### config.mk
export PLATFORM = ihp-sg13g2
export DESIGN_NAME = rfphoenix_icvalid_sweep
export DESIGN_NICKNAME = d
export VERILOG_FILES = /design/src/rtl/rfphoenix_icvalid_sweep.sv
export SDC_FILE = /design/constraint.sdc
export NUM_CORES = 1
export LEC_CHECK = 0
export ABC_AREA = 1
export BUFFER_PORTS_ARGS = -buffer_cell sg13g2_buf_2
export CORE_UTILIZATION = 50
export CTS_CLUSTER_DIAMETER = 100
export DETAILED_ROUTE_END_ITERATION = 10
export GPL_TIMING_DRIVEN = 0
export HOLD_SLACK_MARGIN = 0.12
export PLACE_DENSITY = 0.69
export SLEW_MARGIN = 20
export SYNTH_ARGS = -nofsm -noshare
export SYNTH_HDL_FRONTEND = slang
export SYNTH_SLANG_ARGS = --single-unit
### constraint.sdc
create_clock -name clk -period 31.5 [get_ports clk]
set_input_delay 4.725 -clock clk [delete_from_list [all_inputs] [get_ports clk]]
set_output_delay 4.725 -clock clk [all_outputs]
set_load 0.02 [all_outputs]
### src/rtl/rfphoenix_icvalid_sweep.sv
// I-cache valid-bit controller: per-way valid array, queued line/all invalidates, index sweep.
// Optional macro RFPHOENIX_ICVALID_FASTINV_EN: invalidate-all clears the whole array in one cycle.
module rfphoenix_icvalid_sweep #(
  parameter int LINES  = 128,
  parameter int WAYS   = 4,
  parameter int LOBIT  = 7,
  parameter int ABITS  = 32,
  parameter int QDEPTH = 4
) (
  input  logic                    clk,
  input  logic                    rst,
  input  logic [ABITS-1:0]        lkp_adr,
  output logic [WAYS-1:0]         vld_o,
  input  logic                    fill_wr,
  input  logic [$clog2(WAYS)-1:0] fill_way,
  input  logic [ABITS-1:0]        fill_adr,
  input  logic                    inv_req,
  input  logic                    inv_all,
  input  logic [ABITS-1:0]        inv_adr,
  output logic                    inv_rdy,
  output logic                    busy,
  output logic                    inv_done
);

  localparam int IW = $clog2(LINES);
  localparam int QW = $clog2(QDEPTH);
  localparam logic [QW:0]   QFULL = (QW+1)'(QDEPTH);
  localparam logic [IW-1:0] LAST  = IW'(LINES - 1);

  typedef enum logic {IDLE, SWEEP} state_t;

  state_t          state_q;
  logic [IW-1:0]   ptr_q;
  logic [QW:0]     cnt_q;
  logic [QW-1:0]   rd_q, wr_q;
  logic [IW:0]     q_mem [QDEPTH];
  logic [WAYS-1:0] valid_q [LINES];

  logic [IW-1:0] lkp_idx, fill_idx, inv_idx, head_idx, clr_idx;
  logic          head_all, push, pop;
  logic          clr_line, clr_every, enter_sweep, done_d;
  logic          unused_adr_bits;

  assign lkp_idx  = lkp_adr[LOBIT+IW-1:LOBIT];
  assign fill_idx = fill_adr[LOBIT+IW-1:LOBIT];
  assign inv_idx  = inv_adr[LOBIT+IW-1:LOBIT];
  assign unused_adr_bits = ^{lkp_adr, fill_adr, inv_adr};

  // Readiness comes from the count alone, so a full queue refuses a push even while popping.
  assign inv_rdy  = (cnt_q != QFULL);
  assign push     = inv_req && inv_rdy;
  assign pop      = (state_q == IDLE) && (cnt_q != '0);
  assign head_all = q_mem[rd_q][IW];
  assign head_idx = q_mem[rd_q][IW-1:0];
  assign busy     = (cnt_q != '0) || (state_q == SWEEP);

  always_comb begin
    clr_line    = 1'b0;
    clr_idx     = ptr_q;
    clr_every   = 1'b0;
    enter_sweep = 1'b0;
    done_d      = 1'b0;
    if (state_q == SWEEP) begin
      clr_line = 1'b1;
      done_d   = (ptr_q == LAST);
    end else if (pop) begin
      if (head_all) begin
`ifdef RFPHOENIX_ICVALID_FASTINV_EN
        clr_every = 1'b1;
        done_d    = 1'b1;
`else
        enter_sweep = 1'b1;
`endif
      end else begin
        clr_line = 1'b1;
        clr_idx  = head_idx;
      end
    end
  end

  // Queue payload carries no reset; only the pointers and count qualify it.
  always_ff @(posedge clk) begin
    if (push) q_mem[wr_q] <= {inv_all, inv_idx};
  end

  always_ff @(posedge clk or posedge rst) begin
    if (rst) begin
      state_q  <= IDLE;
      ptr_q    <= '0;
      cnt_q    <= '0;
      rd_q     <= '0;
      wr_q     <= '0;
      vld_o    <= '0;
      inv_done <= 1'b0;
    end else begin
      if (push) wr_q <= wr_q + QW'(1);
      if (pop)  rd_q <= rd_q + QW'(1);
      if (push && !pop)      cnt_q <= cnt_q + (QW+1)'(1);
      else if (pop && !push) cnt_q <= cnt_q - (QW+1)'(1);

      if (enter_sweep) begin
        state_q <= SWEEP;
        ptr_q   <= '0;
      end else if (state_q == SWEEP) begin
        ptr_q <= ptr_q + IW'(1);
        if (ptr_q == LAST) state_q <= IDLE;
      end

      inv_done <= done_d;
      if ((state_q == SWEEP) || enter_sweep) vld_o <= '0;
      else                                   vld_o <= valid_q[lkp_idx];
    end
  end

  // Clear first, then fill, so a same-index fill survives the clear.
  always_ff @(posedge clk or posedge rst) begin
    if (rst) begin
      for (int i = 0; i < LINES; i++) valid_q[i] <= '0;
    end else begin
      for (int i = 0; i < LINES; i++) begin
        if (clr_every || (clr_line && (clr_idx == IW'(i)))) valid_q[i] <= '0;
        if (fill_wr && (fill_idx == IW'(i)))                valid_q[i][fill_way] <= 1'b1;
      end
    end
  end

endmodule

==> Word-level counts from Yosys, hierarchy flattened <==
Memories as Yosys holds them, arrays and structs flattened.
Index checks and enable logic that the tools add are counted.
Widths: inputs -> output; s select.
{ "op_classes": {"bitwise_logic": 130, "n_lt_le_gt_ge": 3, "add_sub_neg": 5, "n_reduce_logical": 270, "n_mux": 281, "n_eq_ne": 256} }
{ "ops": {"columns": ["op", "count"], "rows": [
  ["$mux 4", 259],
  ["$eq 7x7->1 const B", 129],
  ["$or 4x4->4", 128],
  ["$eq 7x6->1 const B", 64],
  ["$logic_and 1x1->1", 261],
  ["$eq 7x5->1 const B", 32],
  ["$eq 7x4->1 const B", 16],
  ["$eq 7x3->1 const B", 8],
  ["$mux 7", 5],
  ["$bmux 4 s7", 1],
  ["$eq 7x2->1 const B", 4],
  ["$eq 7x1->1 const B", 2],
  ["$logic_not 7->1", 2],
  ["$mux 1", 13],
  ["$ge 8x8->1 const B", 1],
  ["$not 7->8", 1],
  ["$add 7x1->7 const B", 1],
  ["$mux 3", 2],
  ["$add 2x1->2 const B", 2],
  ["$reduce_bool 2->1", 2],
  ["$add 3x1->3 const B", 1],
  ["$lt 2x3->1 const B", 1],
  ["$ne 3x3->1 const B", 1],
  ["$reduce_bool 3->1", 1],
  ["other kinds (6)", 8]
]} }
{ "word_totals": {"register_bits": 532, "ramBits": 32, "mem_count": 1} }
{ "memory_table": {"columns": ["name", "depth", "width", "rd", "rd_clocked_by_memory_dff", "write_ports", "line_no", "text"], "rows": [
  ["q_mem", 4, 8, 1, 0, 1, "36", "logic [IW:0] q_mem [QDEPTH];"]
]} }

==> Longest topological paths before layout <==
Gate-level depths: netlist of run 1.
{ "logic_depth": {"ltp_word": 9, "mapped_depth": 17, "mapped_depth_nobuf": 13} }

==> Worst setup path before layout of run 1 <==
No wires, ideal clock.
{ "synth_timing": {"path_kind": "in2reg", "start": "input lkp_adr[9]", "end": "register vld_o[3]", "path_slack_ns": 25.672, "t_arrival_ns": 5.707, "required_ns": 31.379, "n_path_buf": 4, "path_stages": 12, "setup_ns": 0.121, "cell_sequence": "buf_2 buf_2 buf_2 buf_1 nor2_1 nor3_1 nand3b_1 nand3_1 nand3_1 nand3_1 nand3_1 nor2b_1"} }
{ "synth_via": {"elab_chain_len": 5} }
{ "synth_lines": {"columns": ["element", "line_no", "text"], "rows": [
  ["start, declared", "12", "input logic [ABITS-1:0] lkp_adr,"],
  ["$not 7->8 (implied by the code)", "111", "else vld_o <= valid_q[lkp_idx];"],
  ["$bmux 4 s7", "111", null],
  ["$mux 4 (implied by the code) (2 in a row)", "111", null],
  ["$mux 4", "110", "if ((state_q == SWEEP) || enter_sweep) vld_o <= '0;"],
  ["end signal, assigned", "111", null],
  ["end, declared", "13", "output logic [WAYS-1:0] vld_o,"]
]} }
No other way between the ends. The select of a mux whose other input is x is not followed.
A chain may end at the register's enable or synchronous reset.

==> Worst setup path after layout of run 1 <==
{ "layout_timing": {"start": "input lkp_adr[9]", "end": "register vld_o[1]"} }
The elaborated chain is that of the path after synthesis.

==> results of run 1 <==
-- Yosys cell counts (6+ instances only) --
cell type	instances	area, um^2
nand2_1	719	5220
nand3_1	626	5680
o21ai_1	621	5630
dfrbpq_1	564	27600
inv_1	360	1960
buf_1	250	1810
a21oi_1	94	853
nand2b_1	94	853
nor2_2	71	773
nand2_2	66	719
nor2_1	58	421
nor3_1	34	308
buf_2	30	272
nand3b_1	27	343
buf_8	17	401
nor2b_1	11	99.8
and2_1	10	90.7
buf_4	10	145
inv_2	10	72.6
a22oi_1	7	75.9
mux2_1	6	109
-- final cells by class --
type | count | area share, %
clock inverters | 1 | 0.00895
clock buffers | 98 | 7.27
flip-flops and latches | 564 | 45.4
tie cells | 32 | 0.382
repair buffers | 351 | 4.25
plain buffers | 307 | 4.33
multi-input cells | 2452 | 35.0
inverters | 371 | 3.36
-- how the worst max path moves through the flow --
stage                     slack [ns]            to  startpoint  cells past startpoint
after global routing           24.19      vld_o[2]  lkp_adr[7]                     16
after detailed placement       23.98      vld_o[2]  lkp_adr[7]                     16
after CTS                      24.38      vld_o[2]  lkp_adr[7]                     16
after global placement         13.75  valid_q[105]         rst                      2
final                          24.08      vld_o[1]  lkp_adr[9]                     16
after floorplan                17.64      cnt_q[0]         rst                      1
-- sequential cells by signal, summed over array words and instances (netlist names) --
signal and count:
vld_o 4, rd_q 2, q_mem 32, ptr_q 7, inv_done 1, wr_q 2, cnt_q 3, valid_q 512
state_q 1
-- logic make-up (layout without fill, tap and decap cells) --
kind of cell	count (synthesis)	count (layout)
DFF	564	564
xor gates and xnor gates	4	4
AOI/OAI and AO/OA	723	723
other	1	32
and+or+nand+nor	1719	1719
muxes	6	6
buffers and inverters	678	1128
-- cell usage in the layout (no fill, tap or decap), types with 27 or more instances in the layout --
cell	netlist	routed
nand2b_1	94	94
nor2_1	58	58
nand2_2	66	66
inv_1	360	361
nand3_1	626	626
nand2_1	719	719
tiehi	1	32
buf_16	0	97
o21ai_1	621	621
nor3_1	34	34
buf_1	250	581
dfrbpq_1	564	564
nand3b_1	27	27
a21oi_1	94	94
nor2_2	71	71
buf_2	30	50
-- metal layers --
metal	vias to the layer above	track usage [%]	wire length, um
Metal5	-	1.19	5320
Metal4	345	4.42	30200
Metal3	2776	29.9	84800
Metal2	14400	38.9	69000
Metal1	13500	-	-
-- stage by stage --
step | setup WS [ns] | area [um^2] | utilization, %
after floorplan | 17.64 | 53800 | -
after global placement | 13.75 | 54000 | 50.8
after detailed placement | 23.98 | 56400 | 53.1
after CTS | 24.38 | 60800 | 57.2
after global routing | 24.19 | 60800 | 57.3
final | 24.08 | 60800 | 57.3
-- worst register-to-register path, stage delays in order (launching register included) --
cell and delay, ns:
dfrbpq_1 0.18, buf_8 0.08, buf_8 0.07, buf_1 0.18, buf_2 0.15, buf_1 0.19, nand2b_1 0.09, a22oi_1 0.15
o21ai_1 0.09, buf_2 0.11, nor2_1 0.32, buf_8 0.18, buf_1 0.27, inv_2 0.24, nor2_2 0.17, o21ai_1 0.11
-- power by group --
part           total [uW]  internal (uW)  switching (uW)
logic                 491            174             316
clock network         683            449             231
registers            1340           1260            80.0
==> results_dict.tcl, run 1 <==
set metrics [dict create \
    wl_mm 189 \
    post-cts-setup-buffer-count 0 \
    synth_compound_area_share_pct 12.3 \
    max_slew_margin_pct 78.0 \
    yosys_warnings 1 \
    tns_ns 0 \
    ys_types 28 \
    multi_input_area_mm2 0.0213 \
    grt_use_total_pct 18.3 \
    synth_xor_area_share_pct 0.108 \
    r2r_slack_ns 28.80 \
    antenna_found_initial 1 \
    grt_setup_unrepaired "no" \
    cpMaxStageDelayCell "buf_1" \
    critical_path_required_ns 31.66 \
    hold_viol_final 0 \
    crit_family "buffers and inverters" \
    drtPass1Iterations 5 \
    synthSimpleGateAreaFrac_pct 27.1 \
    yosys-mux-area-fraction_pct 0.203 \
    finalClockSkew_ns 0.0139 \
    n_tap_cell 0 \
    crit_path_max_incr_delay_ns 0.36 \
    r2r_end "valid_q[447]" \
    setup_viol 0 \
    ir_drop_mv 0.962 \
    synth_comb_area_leader "simple AND/OR/NAND/NOR gates" \
    seqCellArea_mm2 0.0276 \
    cap_violations 0 \
    grt_max_degree 17 \
    drtAntennaViolNets 0 \
    leakage_uw 3.19 \
    violations "fanout limit" \
    ios 110 \
    path_clk_slew_ns 0.02 \
    cts_buffers 88 \
    n_fill_cell 5898 \
    fin_nets 4270 \
    start_util_pct 50.4 \
    final_max_slew_viol_count 0 \
    hold-path-cell-count 2 \
    syn-mean-instance-area_um2 14.5 \
    startpoint_type "input pin" \
    via_per_inst 7.41 \
    drt_iter0_markers 4127 \
    finalPower_uw 2520 \
    worstHoldEndpoint "q_mem[3][4]" \
    htreeDepth 4 \
    r2r_start "rd_q[0]" \
    layout-drive-gt1-share_pct 7.76 \
    end_kind "flip-flop" \
    crit_buf_inv 9 \
    syn_inst 3695 \
    core_area_mm2 0.106 \
    clk_latency_ns 0.35 \
    worst_pin_slew_ns 0.552 \
    drv_fanout 1 \
    cts.path.max_buffers 3 \
    avgRoutedWirePerCell_um 45.4 \
    grt_pass1_vias 28600 \
    std_cell_rows 86 \
    place.gp.congestion 0.571 \
    p_per_area_mw_per_mm2 41.4 \
    port_buffers 20 \
    synth-seq-area-share_pct 51.5 \
    hold_buffers 0 \
    cts_root_buf "buf_16" \
    hp-start "q_mem[3][4]" \
    cts_tree "done" \
    hp-class "reg -> reg" \
    drc 0 \
    period_share_pct 23.5 \
    cts.sinks 564 \
    synth_seq_cells 564 \
    syn-cell-area_mm2 0.0536 \
    die-width_um 362 \
    gr-total-overflow 0 \
    fin_hold_ws_ns 0.285 \
    ctsResizeCount 0 \
    grt_pass1_wl_mm 256 \
    status "complete, but fails checks" \
    dieArea_mm2 0.131 \
    hpwlAfterDp_mm 146 \
    fp.dieH_um 362 \
    ff2ff_path_depth 15 \
    path_class "in -> reg" \
    area_growth_pct 13.5 \
    antenna_cells 0 \
    yosys_most_used_dff "dfrbpq_1" \
    arrival_ns 7.57 \
    final_cells 4176 \
    final.min_clock_period_ns 7.42 \
    crit_fanout 8 \
    crit_path_cell_trace "buf_2 -> buf_2 -> buf_1 -> buf_2 -> buf_1 -> buf_2 -> buf_1 -> buf_2 -> buf_1 -> o21ai_1 -> nand3_1 -> nand3_1 -> nand3_1 -> nand3_1 -> nand3_1 -> nor2b_1" \
    fmax_mhz 135 \
    vias 31000 \
    dp_cells 4076 \
]
No activity file was read; power rests on OpenSTA's default activity.
==> run 2: changes to the inputs <==
==> constraint.sdc (replaced) <==
create_clock -name clk -period 7 [get_ports clk]
set_input_delay 1.05 -clock clk [delete_from_list [all_inputs] [get_ports clk]]
set_output_delay 1.05 -clock clk [all_outputs]
set_load 0.02 [all_outputs]
==> run 2 against run 1 <==
The run still ends with fanout limit unresolved. Utilization is essentially flat. Design area is essentially flat. Clock skew grew 0.0094 ns. Combinational power grew to 4.5 times the previous value. Critical endpoint unchanged. Highest routed layer unchanged.
==> results_dict.tcl, run 2 (synthesis gave the netlist of run 1 again) <==
set metrics [dict create \
    final_util_pct 57.2 \
    area_growth_pct 13.5 \
    drv_fanout 1 \
    setup_viol 0 \
    hold_buffers 0 \
    final_common_cell "nand2_1" \
    fin_nets 4269 \
    top_register "valid_q" \
    avgRoutedWirePerCell_um 45.7 \
    vias 31000 \
    layout-drive-gt1-share_pct 7.79 \
    drt_iter0_markers 4136 \
    violations "fanout limit" \
    final.min_clock_period_ns 3.82 \
    end_kind "flip-flop" \
    startpoint_type "input pin" \
    largest_reg_flops 512 \
    arrival_ns 3.98 \
    cts_tree "done" \
    cts.path.max_buffers 3 \
    core_area_mm2 0.106 \
    fp.dieH_um 362 \
    n_tap_cell 0 \
    place.gp.congestion 0.565 \
    final_cell_mix "nand2_1 (719), nand3_1 (626), o21ai_1 (621)" \
    antenna_found_initial 1 \
    hp-class "reg -> reg" \
    grt_setup_unrepaired "no" \
    grt_pass1_vias 28400 \
    grt_max_degree 17 \
    tns_ns 0 \
    hpwlAfterDp_mm 147 \
    fmax_mhz 262 \
    period_share_pct 54.6 \
    leakage_uw 3.20 \
    drc 0 \
    grt_use_total_pct 18.5 \
    antenna_cells 0 \
    path_class "in -> reg" \
    drtPass1Iterations 5 \
    grtUsagemetal4_pct 5.08 \
    ir_drop_mv 5.35 \
    grt_util_metal2_pct 38.9 \
    p_per_area_mw_per_mm2 186 \
    grt_pass1_wl_mm 258 \
    finalPower_uw 11300 \
    critical_path_required_ns 7.16 \
    hold_viol_final 0 \
    use_metal3_pct 30.5 \
    port_buffers 20 \
    final_max_slew_viol_count 0 \
    finalClockSkew_ns 0.0234 \
    post-cts-setup-buffer-count 0 \
    cts_buffers 88 \
    htreeDepth 4 \
    via_per_inst 7.42 \
    top_usage_layer "Metal2" \
    reg_top3 "valid_q x512, q_mem x32, ptr_q x7" \
    drtAntennaViolNets 0 \
    std_cell_rows 86 \
    wl_mm 191 \
    clk_latency_ns 0.35 \
    ctsResizeCount 0 \
    cts_root_buf "buf_16" \
    status "complete, but fails checks" \
    start_util_pct 50.4 \
    cap_violations 0 \
    crit_fanout 8 \
    gr-total-overflow 0 \
    path_clk_slew_ns 0.02 \
    dieArea_mm2 0.131 \
    cts.sinks 564 \
    worst_pin_slew_ns 0.568 \
    ios 110 \
    die-width_um 362 \
    max_slew_margin_pct 77.3 \
]
==> run 2: changes by cell type in the layout (fill, tap and decap cells not counted) <==
cell | before | now
inv_1 | 361 | 359
buf_1 | 581 | 580
buf_8 | 18 | 17
inv_2 | 10 | 11
inv_4 | 1 | 2
==> run 2: report_power, final <==
part / total [uW] / switching [uW] / internal (uW)
logic: 2210 / 1430 / 783
clock network: 3070 / 1050 / 2010
registers: 6050 / 363 / 5690
total: 11300 / 2840 / 8490
==> run 2: metal layers <==
layer   vias to the layer above  wire (um)
Metal5                        -       4540
Metal4                      334      30500
Metal3                     2742      85600
Metal2                    14400      69900
Metal1                    13500          -
==> run 2: area by class of cell <==
class,instances,area [um^2]
Fill cell,5815,45400
Sequential cell,564,27600
Multi-Input combinational cell,2452,21300
Clock buffer,97,4400
Buffer,307,2630
Timing Repair Buffer,350,2580
Inverter,371,2040
Tie cell,32,232
Clock inverter,1,10.9
==> run 2: worst paths after layout <==
path / slack (ns) / end / start / depth (start not counted)
max: 3.18 / vld_o[1] / lkp_adr[9] / 16
min: 0.29 / valid_q[419] / valid_q[419] / 2
max reg2reg: 4.20 / valid_q[490] / rd_q[0] / 15
min reg2reg: 0.29 / valid_q[419] / valid_q[419] / 2
max in group asynchronous: 4.51 / valid_q[220] / rst / 8
min in group asynchronous: 1.43 / valid_q[410] / rst / 4
==> run 2: per-stage QoR <==
step	instance area (um^2)	hold slack, ns	setup WS (ns)	cells
final	60800	0.286	3.18	4174
after global routing	60800	0.292	3.28	4174
after CTS	60800	0.287	3.59	4173
after detailed placement	56400	0.279	3.19	4075
after global placement	54000	0.274	-1.05	3746
after floorplan	53800	0.266	1.25	3726
==> run 2: critical path, stage by stage <==
cell	delay (ns)
buf_2	0.11
buf_2	0.11
buf_1	0.14
buf_2	0.17
buf_1	0.31
buf_2	0.22
buf_1	0.35
buf_2	0.22
buf_1	0.35
o21ai_1	0.15
nand3_1	0.10
nand3_1	0.11
nand3_1	0.07
nand3_1	0.17
nand3_1	0.08
nor2b_1	0.24
==> run 3: changes to the inputs <==
--- a/config.mk
+++ b/config.mk
@@ -5,7 +5,7 @@
 export SDC_FILE = /design/constraint.sdc
 export NUM_CORES = 1
 export LEC_CHECK = 0
-export ABC_AREA = 1
+export ABC_AREA = 0
 export BUFFER_PORTS_ARGS = -buffer_cell sg13g2_buf_2
 export CORE_UTILIZATION = 50
 export CTS_CLUSTER_DIAMETER = 100
==> constraint.sdc (replaced) <==
create_clock -name clk -period 4 [get_ports clk]
set_input_delay 0.6 -clock clk [delete_from_list [all_inputs] [get_ports clk]]
set_output_delay 0.6 -clock clk [all_outputs]
set_load 0.02 [all_outputs]
==> run 3 against run 2 <==
The run still ends with fanout limit unresolved. Clock-buffer cell count did not move. Highest routed layer unchanged. Worst hold slack improved by 0.0063 ns. Flip-flop and latch count did not move. Total power rose by 59%. Largest cell class unchanged. Die area fell by 2.0%.
==> results_dict.tcl, run 3 <==
set metrics [dict create \
    critical_path_required_ns 4.10 \
    synth_top_area_share_pct 52.7 \
    period_share_pct 94.4 \
    n_fill_cell 5184 \
    via_per_inst 8.33 \
    cpMaxStageDelayCell "buf_1" \
    syn-mean-instance-area_um2 20.0 \
    grt_max_degree 17 \
    hold_viol_final 0 \
    hp-class "reg -> reg" \
    drtPass1Iterations 5 \
    place_ws_ns 0.154 \
    crit_family "buffers and inverters" \
    arrival_ns 3.88 \
    wl_metal2_mm 67.7 \
    status "complete, but fails checks" \
    cts.path.max_buffers 3 \
    yosys_warnings 1 \
    crit_path_cell_trace "buf_2 -> buf_2 -> buf_1 -> buf_4 -> buf_1 -> buf_2 -> buf_1 -> mux4_1 -> a22oi_1 -> nand4_1 -> nand4_1 -> a221oi_1" \
    p_per_area_mw_per_mm2 302 \
    ctsResizeCount 0 \
    cap_violations 0 \
    path_clk_slew_ns 0.02 \
    synth_area_leaders "dfrbpq_1 (53%), mux4_1 (10%), o21ai_1 (10%)" \
    final_cell_mix "o21ai_1 (588), dfrbpq_1 (564), buf_1 (529)" \
    synth_common_cells "o21ai_1 (588), dfrbpq_1 (564), a21o_1 (227)" \
    top_register "valid_q" \
    htreeDepth 4 \
    layout-drive-gt1-share_pct 10.3 \
    ys_types 36 \
    antenna_cells 0 \
    grt_pass1_vias 24500 \
    clk_latency_ns 0.34 \
    reg_top3 "valid_q x512, q_mem x32, ptr_q x7" \
    core_area_mm2 0.104 \
    end_kind "flip-flop" \
    yosys_most_used_dff "dfrbpq_1" \
    grt_setup_unrepaired "no" \
    hpwlAfterDp_mm 130 \
    dr_wl_metal4_mm 20.5 \
    cts_buffers 88 \
    hold_buffers 0 \
    ir_drop_mv 4.41 \
    fmax_mhz 265 \
    avgRoutedWirePerCell_um 53.7 \
    dr_wl_metal3_mm 73.1 \
    grt_use_total_pct 16.5 \
    gr-total-overflow 0 \
    path_class "in -> reg" \
    startpoint_type "input pin" \
    synth_seq_cells 564 \
    cts_root_buf "buf_16" \
    setup_viol 0 \
    cts_tree "done" \
    final.min_clock_period_ns 3.78 \
    setup_ws_ns 0.224 \
    place.gp.congestion 0.601 \
    grt_pass1_wl_mm 227 \
    die-width_um 359 \
    fin_nets 3177 \
    worst_pin_slew_ns 0.714 \
    post-cts-setup-buffer-count 0 \
    cts.sinks 564 \
    ios 110 \
    crit_path_max_incr_delay_ns 0.46 \
    synth_top_cell_by_area "dfrbpq_1" \
    drt_iter0_markers 3241 \
    fin_hold_ws_ns 0.292 \
    largest_reg_flops 512 \
    final_max_slew_viol_count 0 \
    drc 0 \
    start_util_pct 50.5 \
    fp.dieH_um 359 \
    finalClockSkew_ns 0.00881 \
    violations "fanout limit" \
    final_common_cell "o21ai_1" \
    n_tap_cell 0 \
    syn_inst 2620 \
    vias 25700 \
    antenna_found_initial 0 \
    crit_buf_inv 7 \
    max_slew_margin_pct 71.5 \
    leakage_uw 3.22 \
    dieArea_mm2 0.129 \
    crit_fanout 8 \
    yosysMostFrequentCell "o21ai_1" \
    syn-cell-area_mm2 0.0524 \
    drv_fanout 1 \
    area_growth_pct 13.5 \
    port_buffers 22 \
    synth-seq-area-share_pct 52.7 \
    wl_mm 166 \
    std_cell_rows 85 \
    drtAntennaViolNets 0 \
]
==> run 3: final timing paths <==
path | startpoint | to | slack (ns) | cells past startpoint
min | valid_q[272] | valid_q[272] | 0.29 | 2
max | lkp_adr[9] | vld_o[3] | 0.22 | 12
max reg2reg | rd_q[0] | valid_q[65] | 0.82 | 17
min reg2reg | valid_q[272] | valid_q[272] | 0.29 | 2
min in group asynchronous | rst | valid_q[94] | 0.92 | 4
max in group asynchronous | rst | valid_q[53] | 2.26 | 7
==> run 3: cells by family (layout without fill, tap and decap cells) <==
| kind of cell | after synthesis | count (layout) | synth area share [%] |
|---|---|---|---|
| other cells | 1 | 32 | 0.0138 |
| simple gates | 589 | 589 | 10.3 |
| mux | 221 | 221 | 13.0 |
| compound gates | 846 | 846 | 16.3 |
| xor+xnor | 13 | 13 | 0.360 |
| flops | 564 | 564 | 52.7 |
| buf+inv | 386 | 817 | 7.24 |
==> run 3: area by class of cell <==
cell class	count	area (um^2)	area share, %
Buffer	367	3690	6.20
Clock buffer	97	4400	7.39
Clock inverter	1	10.9	0.0183
Inverter	19	109	0.183
Multi-Input combinational cell	1669	21000	35.2
Sequential cell	564	27600	46.4
Tie cell	32	232	0.390
Timing Repair Buffer	333	2460	4.13
==> run 3: per-layer routing <==
metal / up-vias / track usage (%) / share of wire, %
Metal5: - / 1.12 / 2.6
Metal4: 238 / 3.24 / 12
Metal3: 2015 / 26.5 / 44
Metal2: 12500 / 36.1 / 41
Metal1: 10900 / - / -
==> run 3: metrics by stage <==
step	util (%)	instances	TNS (ns)	total power, uW	instance area [um^2]
after global routing	57.3	3082	0	18400	59500
after global placement	50.9	2673	-26.14	12300	52800
after CTS	57.3	3082	0	17800	59500
final	57.3	3082	0	18000	59500
after detailed placement	53.1	2984	0	12600	55100
after floorplan	-	2651	0	11400	52600
==> run 3: where the power goes <==
| group | total (uW) | switching, uW | internal, uW |
|---|---|---|---|
| logic | 3520 | 2050 | 1470 |
| clock network | 5330 | 1800 | 3520 |
| registers | 9150 | 384 | 8760 |
==> run 3: worst reg2reg max path, delay by kind of cell (launching register included) <==
kind            cells  stage delay [ns]
compound gates      2             0.21
buf+inv            11             1.85
flops               1             0.21
mux                 2             0.62
simple gates        2             0.16
